[src/rtl/hdb3_pkg.sv]
// hdb3_pkg: shared HDB3 line-code definitions used by the encoder and decoder.
//   sym_code_e   : 2-bit symbol codes carried in encoding_data[1:0]
//   HDB3_RUN     : substitution length, also the decoder delay depth
//   POL_BIT / CODE_MSB / CODE_LSB : symbol field positions
package hdb3_pkg;

    typedef enum logic [1:0] {
        ZERO = 2'b00,
        ONE  = 2'b01,
        V    = 2'b10,
        B    = 2'b11
    } sym_code_e;

    localparam int unsigned HDB3_RUN = 4;

    localparam int unsigned POL_BIT  = 2;
    localparam int unsigned CODE_MSB = 1;
    localparam int unsigned CODE_LSB = 0;

    // Any nonzero code (ONE, V or B) is a line pulse.
    function automatic logic sym_is_pulse(input logic [2:0] sym);
        return |sym[CODE_MSB:CODE_LSB];
    endfunction

endpackage

[src/rtl/hdb3_violation_detect.sv]
// hdb3_violation_detect: tracks the polarity of the last line pulse and flags
// bipolar violations (a pulse with the same polarity as the previous pulse).
//   clk, rst   : clock, synchronous active-high reset
//   accept     : a symbol is being consumed this cycle
//   pulse, pol : pulse presence and polarity of the current symbol
//   violation  : combinational, current symbol is a V
//   v_error    : (HDB3_DEC_ERR_CHECK_EN only) current V repeats the polarity
//                of the previous V
module hdb3_violation_detect
    import hdb3_pkg::*;
(
    input  logic clk,
    input  logic rst,
    input  logic accept,
    input  logic pulse,
    input  logic pol,
`ifdef HDB3_DEC_ERR_CHECK_EN
    output logic v_error,
`endif
    output logic violation
);

    logic last_pol;

    assign violation = pulse && (pol == last_pol);

    // Reset to 0 so the first mark from a freshly reset encoder (positive)
    // is not taken as a violation.
    always_ff @(posedge clk) begin
        if (rst) begin
            last_pol <= 1'b0;
        end else if (accept && pulse) begin
            last_pol <= pol;
        end
    end

`ifdef HDB3_DEC_ERR_CHECK_EN
    logic last_v_pol;
    logic v_seen;

    // The first V after reset has no predecessor and cannot flag.
    assign v_error = violation && v_seen && (pol == last_v_pol);

    always_ff @(posedge clk) begin
        if (rst) begin
            last_v_pol <= 1'b0;
            v_seen     <= 1'b0;
        end else if (accept && violation) begin
            last_v_pol <= pol;
            v_seen     <= 1'b1;
        end
    end
`endif

endmodule

[src/rtl/hdb3_decoder.sv]
// hdb3_decoder: receive-side HDB3 decoder. Removes 000V/B00V substitutions
// through a 4-deep delay line that is cleared whenever a violation arrives.
//   clk, rst                  : clock, synchronous active-high reset
//   encoding_data[2:0]        : line symbol, bit 2 polarity, bits 1:0 code
//   encoding_data_instruction : symbol valid
//   decoded_data              : recovered bit (4-symbol latency)
//   decoded_data_instruction  : one-cycle strobe per recovered bit
//   code_error                : one-cycle line-code error strobe; only active
//                               when HDB3_DEC_ERR_CHECK_EN is defined
module hdb3_decoder
    import hdb3_pkg::*;
(
    input  logic       clk,
    input  logic       rst,
    input  logic [2:0] encoding_data,
    input  logic       encoding_data_instruction,
    output logic       decoded_data,
    output logic       decoded_data_instruction,
    output logic       code_error
);

    logic                accept;
    logic                pulse;
    logic                pol;
    logic                violation;
    logic [HDB3_RUN-1:0] line;
    logic [2:0]          fill;
    logic                full;

    assign accept = encoding_data_instruction;
    assign pulse  = sym_is_pulse(encoding_data);
    assign pol    = encoding_data[POL_BIT];
    assign full   = (fill == 3'(HDB3_RUN));

`ifdef HDB3_DEC_ERR_CHECK_EN
    logic v_error;
`endif

    hdb3_violation_detect u_vdet (
        .clk       (clk),
        .rst       (rst),
        .accept    (accept),
        .pulse     (pulse),
        .pol       (pol),
`ifdef HDB3_DEC_ERR_CHECK_EN
        .v_error   (v_error),
`endif
        .violation (violation)
    );

    // A violation zeroes the whole line: in both 000V and B00V the V and the
    // three symbols before it decode to zeros.
    always_ff @(posedge clk) begin
        if (rst) begin
            line                     <= '0;
            fill                     <= '0;
            decoded_data             <= 1'b0;
            decoded_data_instruction <= 1'b0;
        end else if (accept) begin
            decoded_data             <= line[HDB3_RUN-1];
            decoded_data_instruction <= full;
            if (violation) begin
                line <= '0;
            end else begin
                line <= {line[HDB3_RUN-2:0], pulse};
            end
            if (!full) begin
                fill <= fill + 3'd1;
            end
        end else begin
            decoded_data_instruction <= 1'b0;
        end
    end

`ifdef HDB3_DEC_ERR_CHECK_EN
    logic [1:0] zero_run;

    // zero_run counts preceding zeros (saturating at 3); a zero arriving with
    // zero_run==3 is the 4th or later in a row.
    always_ff @(posedge clk) begin
        if (rst) begin
            zero_run   <= '0;
            code_error <= 1'b0;
        end else if (accept) begin
            code_error <= (!pulse && (zero_run == 2'd3)) || v_error;
            if (pulse) begin
                zero_run <= '0;
            end else if (zero_run != 2'd3) begin
                zero_run <= zero_run + 2'd1;
            end
        end else begin
            code_error <= 1'b0;
        end
    end
`else
    assign code_error = 1'b0;
`endif

endmodule

[config.mk]
export PLATFORM = asap7
export DESIGN_NAME = hdb3_decoder
export DESIGN_NICKNAME = d
export VERILOG_FILES = /design/src/rtl/hdb3_pkg.sv /design/src/rtl/hdb3_violation_detect.sv /design/src/rtl/hdb3_decoder.sv
export SDC_FILE = /design/constraint.sdc
export NUM_CORES = 1
export LEC_CHECK = 0
export ABC_AREA = 0
export ABC_CLOCK_PERIOD_IN_PS = 349
export BUFFER_PORTS_ARGS = -buffer_cell BUFx2_ASAP7_75t_R
export CORE_AREA = 1 1 5.1 5.3
export CORNER = TC
export DETAILED_ROUTE_END_ITERATION = 8
export DIE_AREA = 0 0 6.1 6.3
export PLACE_DENSITY = 0.64
export SETUP_SLACK_MARGIN = 15.0
export SYNTH_ARGS = -nofsm -noshare
export SYNTH_HDL_FRONTEND = slang
export SYNTH_SLANG_ARGS = --single-unit
[constraint.sdc]
# times in ps, capacitances in fF
create_clock -name clk -period 349 [get_ports clk]
set_input_delay 17.45 -clock clk [delete_from_list [all_inputs] [get_ports clk]]
set_output_delay 17.45 -clock clk [all_outputs]
set_load 0.5 [all_outputs]
[asap7_excerpts/config.mk]
# Some lines of asap7/config.mk
# A value set with ?= is a default, which the design's own settings replace.
export DONT_USE_CELLS          = *x1p*_ASAP7* *xp*_ASAP7*
export DONT_USE_CELLS          += SDF* ICG*
export IO_PLACER_H             ?= M4
export IO_PLACER_V             ?= M5
export PLACE_DENSITY ?= 0.60
export MIN_ROUTING_LAYER       ?= M2
export MIN_CLK_ROUTING_LAYER   ?= M4
export MAX_ROUTING_LAYER       ?= M7
[asap7_excerpts/tech.lef]
# Some lines of asap7/lef/asap7_tech_1x_201209.lef
LAYER M1
  TYPE ROUTING ;
  DIRECTION VERTICAL ;
  PITCH 0.036 ;
  WIDTH 0.018 ;
END M1
LAYER M2
  TYPE ROUTING ;
  DIRECTION HORIZONTAL ;
  WIDTH 0.018 ;
  PITCH 0.045 0.036 ;
END M2
LAYER M3
  TYPE ROUTING ;
  DIRECTION VERTICAL ;
  PITCH 0.036 ;
  WIDTH 0.018 ;
END M3
LAYER M4
  TYPE ROUTING ;
  DIRECTION HORIZONTAL ;
  PITCH 0.048 ;
  WIDTH 0.024 ;
END M4
LAYER M5
  TYPE ROUTING ;
  DIRECTION VERTICAL ;
  PITCH 0.048 ;
  WIDTH 0.024 ;
END M5
LAYER M6
  TYPE ROUTING ;
  DIRECTION HORIZONTAL ;
  PITCH 0.064 ;
  WIDTH 0.032 ;
END M6
LAYER M7
  TYPE ROUTING ;
  DIRECTION VERTICAL ;
  PITCH 0.064 ;
  WIDTH 0.032 ;
  TYPE ROUTING ;
  DIRECTION VERTICAL ;
END M7
# Some lines of asap7/lef/asap7sc7p5t_28_R_1x_220121a.lef
SITE asap7sc7p5t
  CLASS CORE ;
  SIZE 0.054 BY 0.270 ;
END asap7sc7p5t
[asap7_excerpts/setRC.tcl]
# Some lines of asap7/setRC.tcl
# Resistance in kohm and capacitance in fF, per um of wire. Final timing uses extracted values instead.
set_layer_rc -layer M2 -resistance 4.62311E-02 -capacitance 1.84542E-01
set_layer_rc -layer M3 -resistance 3.63251E-02 -capacitance 1.53955E-01
set_layer_rc -layer M4 -resistance 2.03083E-02 -capacitance 1.89434E-01
set_layer_rc -layer M5 -resistance 1.93005E-02 -capacitance 1.71593E-01
set_layer_rc -layer M6 -resistance 1.18619E-02 -capacitance 1.76146E-01
set_layer_rc -layer M7 -resistance 1.25311E-02 -capacitance 1.47030E-01
set_wire_rc -signal -resistance 3.23151E-02 -capacitance 1.73323E-01
set_wire_rc -clock -resistance 5.13971E-02 -capacitance 1.44549E-01
[asap7_excerpts/cells.lib]
/* Parts of the Liberty data used for synthesis and timing (excerpt, values as in the source).
   Cells: for some kinds of gate, the type with the most instances after synthesis (run 1). It also
   covers part of the worst setup path after synthesis (run 1). Some of that path's arcs have their
   delay table, with only the index points near the path's slews and loads. Of an arc's conditions,
   only those that set its delay on the path are kept. Units and nominal conditions, the same in
   each file, are given once. Everything else is left out. */
/* asap7/lib/NLDM/asap7sc7p5t_AO_RVT_TT_nldm_211120.lib.gz */
library (asap7sc7p5t_AO_RVT_TT_nldm_211120) {
  delay_model : table_lookup;
  capacitive_load_unit (1,ff);
  leakage_power_unit : "1pW";
  time_unit : "1ps";
  voltage_unit : "1V";
  nom_temperature : 25;
  nom_voltage : 0.7;
  operating_conditions (PVT_0P7V_25C) {
    process : 1;
    temperature : 25;
    voltage : 0.7;
  }
  lu_table_template (delay_template_7x7_x1) {
    variable_1 : input_net_transition;
    variable_2 : total_output_net_capacitance;
  }
  cell (AO211x2_ASAP7_75t_R) {
    area : 0.23328;
    pin (Y) {
      direction : output;
      function : "(A1 * A2) + (B) + (C)";
      timing () {
        related_pin : "A2";
        timing_sense : positive_unate;
        timing_type : combinational;
        cell_fall (delay_template_7x7_x1) {
          index_1 ("10, 20, 40");
          index_2 ("2.88, 5.76, 11.52");
          values ( \
            "28.7079, 34.4342, 44.5105", \
            "30.8908, 36.6227, 46.6959", \
            "34.5087, 40.2125, 50.357" \
          );
        }
      }
    }
    pin (A1) {
      direction : input;
      capacitance : 0.904652;
      rise_capacitance : 0.889725;
      fall_capacitance : 0.904652;
    }
    pin (A2) {
      direction : input;
      capacitance : 0.85239;
      rise_capacitance : 0.844793;
      fall_capacitance : 0.85239;
    }
    pin (B) {
      direction : input;
      capacitance : 0.820134;
      rise_capacitance : 0.806436;
      fall_capacitance : 0.820134;
    }
    pin (C) {
      direction : input;
      capacitance : 0.859869;
      rise_capacitance : 0.859869;
      fall_capacitance : 0.858046;
    }
  }
}
/* asap7/lib/NLDM/asap7sc7p5t_INVBUF_RVT_TT_nldm_220122.lib.gz */
library (asap7sc7p5t_INVBUF_RVT_TT_nldm_211120) {
  cell (INVx1_ASAP7_75t_R) {
    area : 0.04374;
    leakage_power () {
      value : 51.1588;
    }
    pin (Y) {
      direction : output;
      function : "!A";
    }
    pin (A) {
      direction : input;
      capacitance : 0.619928;
      rise_capacitance : 0.619928;
      fall_capacitance : 0.619647;
    }
  }
}
/* asap7/lib/NLDM/asap7sc7p5t_OA_RVT_TT_nldm_211120.lib.gz */
library (asap7sc7p5t_OA_RVT_TT_nldm_211120) {
  lu_table_template (delay_template_7x7_x1) {
    variable_1 : input_net_transition;
    variable_2 : total_output_net_capacitance;
  }
  cell (OAI22x1_ASAP7_75t_R) {
    area : 0.1458;
    leakage_power () {
      value : 175.944;
    }
    pin (Y) {
      direction : output;
      function : "(!A1 * !A2) + (!B1 * !B2)";
      timing () {
        related_pin : "B1";
        timing_sense : negative_unate;
        timing_type : combinational;
        when : "(A1 * A2 * !B2)";
        cell_rise (delay_template_7x7_x1) {
          index_1 ("10, 20, 40");
          index_2 ("0.72, 1.44");
          values ( \
            "13.4976, 16.3431", \
            "16.0716, 18.9829", \
            "20.0724, 23.5159" \
          );
        }
      }
    }
    pin (A1) {
      direction : input;
      capacitance : 1.07027;
      rise_capacitance : 1.05422;
      fall_capacitance : 1.07027;
    }
    pin (A2) {
      direction : input;
      capacitance : 1.2082;
      rise_capacitance : 1.2082;
      fall_capacitance : 1.20629;
    }
    pin (B1) {
      direction : input;
      capacitance : 0.978748;
      rise_capacitance : 0.977069;
      fall_capacitance : 0.978748;
    }
    pin (B2) {
      direction : input;
      capacitance : 1.12179;
      rise_capacitance : 1.12179;
      fall_capacitance : 1.1063;
    }
  }
}
/* asap7/lib/NLDM/asap7sc7p5t_SEQ_RVT_TT_nldm_220123.lib */
library (asap7sc7p5t_SEQ_RVT_TT_nldm_220123) {
  lu_table_template (delay_template_7x7) {
    variable_1 : input_net_transition;
    variable_2 : total_output_net_capacitance;
  }
  cell (DFFHQNx1_ASAP7_75t_R) {
    area : 0.2916;
    leakage_power () {
      value : 229.737;
    }
    pin (QN) {
      direction : output;
      function : "IQN";
      timing () {
        related_pin : "CLK";
        timing_sense : non_unate;
        timing_type : rising_edge;
        cell_fall (delay_template_7x7) {
          index_1 ("5, 10");
          index_2 ("0.72, 1.44, 2.88, 5.76");
          values ( \
            "45.3965, 50.6291, 58.9449, 71.3712", \
            "47.1353, 52.3665, 60.6831, 73.1098" \
          );
        }
      }
    }
    pin (CLK) {
      direction : input;
      capacitance : 0.474736;
      rise_capacitance : 0.474467;
      fall_capacitance : 0.474736;
    }
    pin (D) {
      direction : input;
      capacitance : 0.558822;
      rise_capacitance : 0.558822;
      fall_capacitance : 0.555706;
    }
    ff (IQN,IQNN) {
      clocked_on : "CLK";
      next_state : "!D";
    }
  }
}
/* asap7/lib/NLDM/asap7sc7p5t_SIMPLE_RVT_TT_nldm_211120.lib.gz */
library (asap7sc7p5t_SIMPLE_RVT_TT_nldm_211120) {
  lu_table_template (delay_template_7x7_x1) {
    variable_1 : input_net_transition;
    variable_2 : total_output_net_capacitance;
  }
  cell (AND3x1_ASAP7_75t_R) {
    area : 0.08748;
    leakage_power () {
      value : 100.76;
    }
    pin (Y) {
      direction : output;
      function : "(A * B * C)";
    }
    pin (A) {
      direction : input;
      capacitance : 0.589755;
      rise_capacitance : 0.589102;
      fall_capacitance : 0.589755;
    }
    pin (B) {
      direction : input;
      capacitance : 0.553015;
      rise_capacitance : 0.553015;
      fall_capacitance : 0.541101;
    }
    pin (C) {
      direction : input;
      capacitance : 0.55229;
      rise_capacitance : 0.55229;
      fall_capacitance : 0.539277;
    }
  }
  cell (XOR2x1_ASAP7_75t_R) {
    area : 0.17496;
    pin (Y) {
      direction : output;
      function : "(A * !B) + (!A * B)";
      timing () {
        related_pin : "B";
        timing_sense : positive_unate;
        timing_type : combinational;
        when : "!A";
        cell_fall (delay_template_7x7_x1) {
          index_1 ("20, 40");
          index_2 ("1.44, 2.88, 5.76");
          values ( \
            "28.7041, 32.0501, 37.5974", \
            "34.7046, 37.9781, 43.6017" \
          );
        }
      }
    }
    pin (A) {
      direction : input;
      capacitance : 1.519;
      rise_capacitance : 1.519;
      fall_capacitance : 1.50278;
    }
    pin (B) {
      direction : input;
      capacitance : 1.52258;
      rise_capacitance : 1.52258;
      fall_capacitance : 1.4808;
    }
  }
}
; The excerpt's cells in the synthesized netlist (run 1)
[synth_cells_by_type]
columns = lib_cell, n, area_um2
row1 = DFFHQNx1, 10, 2.916
row2 = INVx1, 7, 0.306
row3 = OAI22x1, 4, 0.583
row4 = AND3x1, 2, 0.175
row5 = AO211x2, 1, 0.233
row6 = XOR2x1, 1, 0.175
row7 = other types (16), 19, 2.012
row8 = total, 44, 6.401

; Slew, load and delay along the worst setup path after synthesis (run 1)
; OpenSTA, ideal clock, no wires.
[synth_path_start]
path_type = flip-flop to flip-flop
launch_clock_arrival_ps = 0.0
[synth_path_arcs]
columns = lib_cell, arc, edges, in_slew_ps, fanout, load_fF, cell_delay_ps
row1 = DFFHQNx1, CLK -> QN, rise -> fall, 0.0, 2, 2.43, 54.6
row2 = XOR2x1, B -> Y, fall -> fall, 31.9, 2, 1.96, 33.5
row3 = AO211x2, A2 -> Y, fall -> fall, 23.2, 3, 2.94, 31.6
row4 = OAI22x1, B1 -> Y, fall -> rise, 15.8, 1, 0.56, 14.3
[synth_path_end]
arrival_ps = 134.0
required_ps = 328.2
slack_ps = 194.2

==> results.toml, run 1 <==
[floorplanning]
io_pins = 9
die_w_um = 6.10
dieArea_um2 = 38.4
start_util_pct = 39.0
rows = 15
die_h_um = 6.30
core_um2 = 16.4

[critical_path]
crit_fanout = 3
crit_type = "reg -> reg"
worstSetupEndpointType = "flop"
cp.required_ps = 375
critPathSlowestCell = "DFFHQNx1"
arrival_ps = 183
cpPeakStageDelay_ps = 62
cp_cell_sequence = "XOR2x1, AO211x2, OAI22x1"
startpoint_type = "flop"

[logic_synthesis]
synth_comb_area_leader = "compound AO/OA/AOI/OAI gates"
synthesis.area_um2 = 6.40
yosys_warnings = 1
synthXorXnorAreaFrac_pct = 2.73
ys_seq_area_share_pct = 45.6
ys_top_cells_by_area = "DFFHQNx1, OAI22x1, OA211x2"
synth_flop_cell = "DFFHQNx1"
syn_avg_cell_area_um2 = 0.145
synth_top_area_share_pct = 45.6
ys_ff_latch = 10
synth_nets = 50
ys_top_cells_by_count = "DFFHQNx1, INVx1, OAI22x1, OA211x2"
synthArstFlopShare_pct = 0
synth.most_common_cell = "DFFHQNx1"
synthCells = 44
synth-simple-area-share_pct = 16.2
yosysTopAreaCell = "DFFHQNx1"
synth_compound_area_share_pct = 26.7
yosysUniqueCellTypes = 22
synth-adder-area-share_pct = 0

[clocking]
cts.sinks = 10
cts_hold_buf = 0
clock_latency_ps = 40
root_buffer = "BUFx2"
clockBufferDepth = 2
ctsHtreeMaxLevel = 1
cts.clk_slew.worst_paths_ps = 20
cts_setup_buffers = 0
numCtsBuffers = 3
cts_tree = "built"
cts_resized = 0

[sta]
setup_viol = 0
whs_ps = 12.5
tightest_slew_ps = 50.4
drv_slew = 0
fmax_mhz = 6380
fin_skew_ps = 2.26
hold_viol = 0
fin_ws_ps = 192
layout_min_cycle_time_ps = 157
relSlewSlack_pct = 84.2
rsz0062_at_grt = "no"
tns_ps = 0
finalCritPeriodShare_pct = 44.9

[layout]
num_antenna_cells = 0
area_growth_pct = 23.5
final_layout_size_suffix_gt1_share_pct = 37.7
nets = 60

[run_status]
outcome = "finished, final reports clean"

[grt]
grt_pass1_vias = 385
overflow = 0
grtUsageTotal_pct = 3.02
grt_max_degree = 12
grt_pass1_wl_um = 142

[routing]
vias = 388
post-route-drc-count = 0
first_iter_violations = 0
wire_per_inst_um = 0.976
detail-route-antenna-nets = 0
viasPerCell = 4.67
routed_wl_um = 81
drt-pass1-iter-count = 1

[placement]
dp_hpwl_um = 66.8
globalplace.congestion = 0.463
portBuffers = 7
dp_slack_ps = 192

[power]
power_density_nw_per_um2 = 8990
power.leakage_uw = 0.00569
vdd_drop_max_mv = 1.98

[worst_hold_path]
min_path_type = "in -> reg"

[flow_run]
maxCapViolCount = 0
[report_power, final]
group          internal, uW  switching [uW]  total (uW)
Sequential             35.5            1.30        36.8
Clock                  14.0            11.9        25.9
Combinational          4.18            4.21        8.39
Total                  53.7            17.4        71.1
[area by class of cell]
class / instances / area [um2]
Clock buffer: 4 / 0.335
Fill cell: 90 / 8.50
Inverter: 7 / 0.306
Multi-Input combinational cell: 24 / 2.92
Sequential cell: 10 / 2.92
Tap cell: 30 / 0.875
Tie cell: 1 / 0.0437
Timing Repair Buffer: 7 / 0.510
[worst max-delay path, delay by kind of cell, from the launching register on]
| family | cells | cell delay (ps) |
|---|---|---|
| flip-flops | 1 | 62 |
| XOR/XNOR | 1 | 34 |
| AO/OA/AOI/OAI | 2 | 47 |
[worst paths after layout]
| kind | startpoint | endpoint | cells after the start | slack, ps |
|---|---|---|---|---|
| worst max-delay path | u_vdet.last_pol | line[1] | 3 | 192 |
| worst max register to register | u_vdet.last_pol | line[1] | 3 | 192 |
| worst min register to register | line[0] | line[1] | 1 | 52 |
| worst min-delay path | encoding_data[2] | u_vdet.last_pol | 2 | 12 |
[state kept, by name (all words and copies together) (netlist names)]
register / cells
decoded_data: 1
fill: 3
u_vdet.last_pol: 1
line: 4
decoded_data_instruction: 1
[routing by layer]
layer	wire length [um]	global-route usage, %
M7	0	0
M6	0	0
M5	1	0.544
M4	13	3.90
M3	31	4.88
M2	33	5.99
[stage by stage]
step                total power, uW  util, %  cell area, um2  cells
floorplan                      45.0        -            6.40     44
global placement               46.4     46.1            7.57     79
detailed placement             46.5     46.1            7.57     79
CTS                            71.4     48.2            7.90     83
global route                   72.8     48.2            7.90     83
finish                         71.1     48.2            7.90     83
[cell families after synthesis]
logic type,after synthesis
AND/OR/NAND/NOR,11
buffers and inverters,9
other,1
AO/OA/AOI/OAI,12
flip-flops,10
XOR/XNOR,1
[cell usage in the layout, fill, tap and decap left out]
cell      instances
AND3x1            2
NAND2x1           2
OAI21x1           1
BUFx2            10
TIELOx1           1
AO21x1            1
AO31x2            1
OR3x1             1
OR4x1             1
AND2x2            1
XOR2x1            1
OR2x4             1
NOR2x1            1
OAI22x1           4
BUFx4f            1
DFFHQNx1         10
OR2x2             1
AO211x2           1
OA211x2           3
AND5x1            1
INVx1             7
OA21x2            1
Note: power is estimated with default switching activity, not from simulation.
==> inputs of run 2 (changes only) <==
--- a/config.mk
+++ b/config.mk
@@ -6,13 +6,13 @@
 export NUM_CORES = 1
 export LEC_CHECK = 0
 export ABC_AREA = 0
-export ABC_CLOCK_PERIOD_IN_PS = 349
+export ABC_CLOCK_PERIOD_IN_PS = 130
 export BUFFER_PORTS_ARGS = -buffer_cell BUFx2_ASAP7_75t_R
 export CORE_AREA = 1 1 5.1 5.3
 export CORNER = TC
 export DETAILED_ROUTE_END_ITERATION = 8
 export DIE_AREA = 0 0 6.1 6.3
-export PLACE_DENSITY = 0.64
+export PLACE_DENSITY = 0.66
 export SETUP_SLACK_MARGIN = 15.0
 export SYNTH_ARGS = -nofsm -noshare
 export SYNTH_HDL_FRONTEND = slang
==> constraint.sdc (replaced) <==
# times in ps, capacitances in fF
create_clock -name clk -period 130 [get_ports clk]
set_input_delay 6.5 -clock clk [delete_from_list [all_inputs] [get_ports clk]]
set_output_delay 6.5 -clock clk [all_outputs]
set_load 0.5 [all_outputs]
==> results.toml, run 2 (synthesis gave the netlist of run 1 again) <==
[routing]
vias = 423
post-route-drc-count = 0
viasPerCell = 4.75
first_iter_violations = 6
wire_per_inst_um = 1.01
detail-route-antenna-nets = 0
routed_wl_um = 90
drt-pass1-iter-count = 2

[sta]
fmax_mhz = 6590
rsz0062_at_grt = "yes"
whs_ps = 2.62
tightest_slew_ps = 44.0
finalCritPeriodShare_pct = 117
drv_slew = 0
relSlewSlack_pct = 86.2
layout_min_cycle_time_ps = 152
fin_ws_ps = -21.7
setup_viol = 9
hold_viol = 0
fin_skew_ps = 1.86

[run_status]
violations = "setup timing"
outcome = "finished, violations left"

[floorplanning]
io_pins = 9
rows = 15
start_util_pct = 39.0
die_h_um = 6.30
core_um2 = 16.4
dieArea_um2 = 38.4
die_w_um = 6.10

[placement]
globalplace.congestion = 0.465
dp_cells = 84
portBuffers = 7
dp_slack_ps = -24.1
dp_hpwl_um = 71.6

[critical_path]
arrival_ps = 178
startpoint_type = "flop"
worstSetupEndpointType = "flop"
crit_fanout = 3
critPathSlowestCell = "DFFHQNx1"
crit_family = "flip-flops"
cp.required_ps = 156
cp_cell_sequence = "XOR2x1, AO211x2, OAI22x1"
crit_type = "reg -> reg"
cpPeakStageDelay_ps = 59
crit_buf_inv = 0

[power]
power_density_nw_per_um2 = 21200
p_int_uw = 135
p_seq_share_pct = 55.1
p_sw_uw = 43.9
power_frac_comb_pct = 16.1
clock_power_share_pct = 28.8
swShare_pct = 24.6
vdd_drop_max_mv = 5.36
power.leakage_uw = 0.00676

[grt]
grt_pass1_vias = 418
grtUsageTotal_pct = 3.45
grt_pass1_wl_um = 161
overflow = 0
grt_max_degree = 11

[clocking]
cts.sinks = 10
clock_latency_ps = 38
numCtsBuffers = 3
ctsHtreeMaxLevel = 1
cts_hold_buf = 0
clockBufferDepth = 2
cts_tree = "built"
root_buffer = "BUFx2"
cts.clk_slew.worst_paths_ps = 17

[worst_hold_path]
min_path_type = "in -> reg"

[layout]
num_antenna_cells = 0
largest_reg_flops = 4
layout.cells.non_filler = 89
final_cell_mix = "DFFHQNx1, BUFx3, BUFx2, INVx1, OAI22x1"
reg_top3 = "line x4, fill x3"
final_core_util_pct = 51.5
top_register = "line"
nets = 67
nFillCells = 88
final_layout_size_suffix_gt1_share_pct = 45.8
layout_commonest_cell = "DFFHQNx1"
area_growth_pct = 31.9

[flow_run]
maxCapViolCount = 0
==> run 2: cell count changes in the layout (fill, tap and decap cells not counted) <==
cell    delta
BUFx2      -2
BUFx3      +9
INVx2      +1
INVx1      -1
BUFx4f     -1
==> run 2: worst paths after layout <==
kind / startpoint / end / slack (ps) / depth (start not counted)
setup / recovery: u_vdet.last_pol / line[3] / -22 / 3
hold / removal: encoding_data[2] / u_vdet.last_pol / 3 / 2
setup reg to reg: u_vdet.last_pol / line[3] / -22 / 3
hold reg to reg: line[3] / line[3] / 54 / 1
==> run 2: cell type report <==
class,instances,area (um2),area share [%]
Sequential cell,10,2.92,34.5
Inverter,7,0.321,3.80
Clock buffer,3,0.219,2.59
Timing Repair Buffer,14,1.15,13.6
Tap cell,30,0.875,10.4
Tie cell,1,0.0437,0.518
Multi-Input combinational cell,24,2.92,34.5
==> run 2: metal layers <==
layer | track usage (%) | part of all wire [%] | wire length [um]
M5 | 2.39 | 3.3 | 3
M6 | 0 | 0 | 0
M7 | 0 | 0 | 0
M3 | 5.86 | 41 | 37
M2 | 6.60 | 42 | 38
M4 | 2.41 | 10 | 9
==> run 2: metrics by stage <==
step	TNS [ps]	area (um2)	power (uW)
2_1_floorplan	-122	6.42	121
3_3_place_gp	-133	8.02	129
3_5_place_dp	-142	8.02	129
4_1_cts	-104	8.44	180
5_1_grt	-140	8.44	184
6_report	-102	8.44	179
==> run 2: power by group through the flow <==
stage | sequential, uW | clock [uW] | combinational (uW)
after detailed placement | 102 | 0 | 27.0
after floorplan | 102 | 0 | 19.0
after CTS | 98.4 | 52.2 | 29.0
final | 98.5 | 51.6 | 28.8
after global placement | 102 | 0 | 26.7
after global routing | 98.5 | 55.2 | 30.2
==> run 2: repair_timing <==
action / 4_1_cts / 5_1_grt
setup buffers: 2 / 0
cloned: 0 / 0
gates resized for setup: 2 / 0
pin swaps: 5 / 4
endpoints found under the setup margin: 11 / 12
==> run 2: worst reg2reg max path, delay by kind of cell, from the launching register on <==
| kind | cells | stage delay, ps |
|---|---|---|
| compound gates | 2 | 47 |
| xor+xnor | 1 | 33 |
| flops | 1 | 59 |
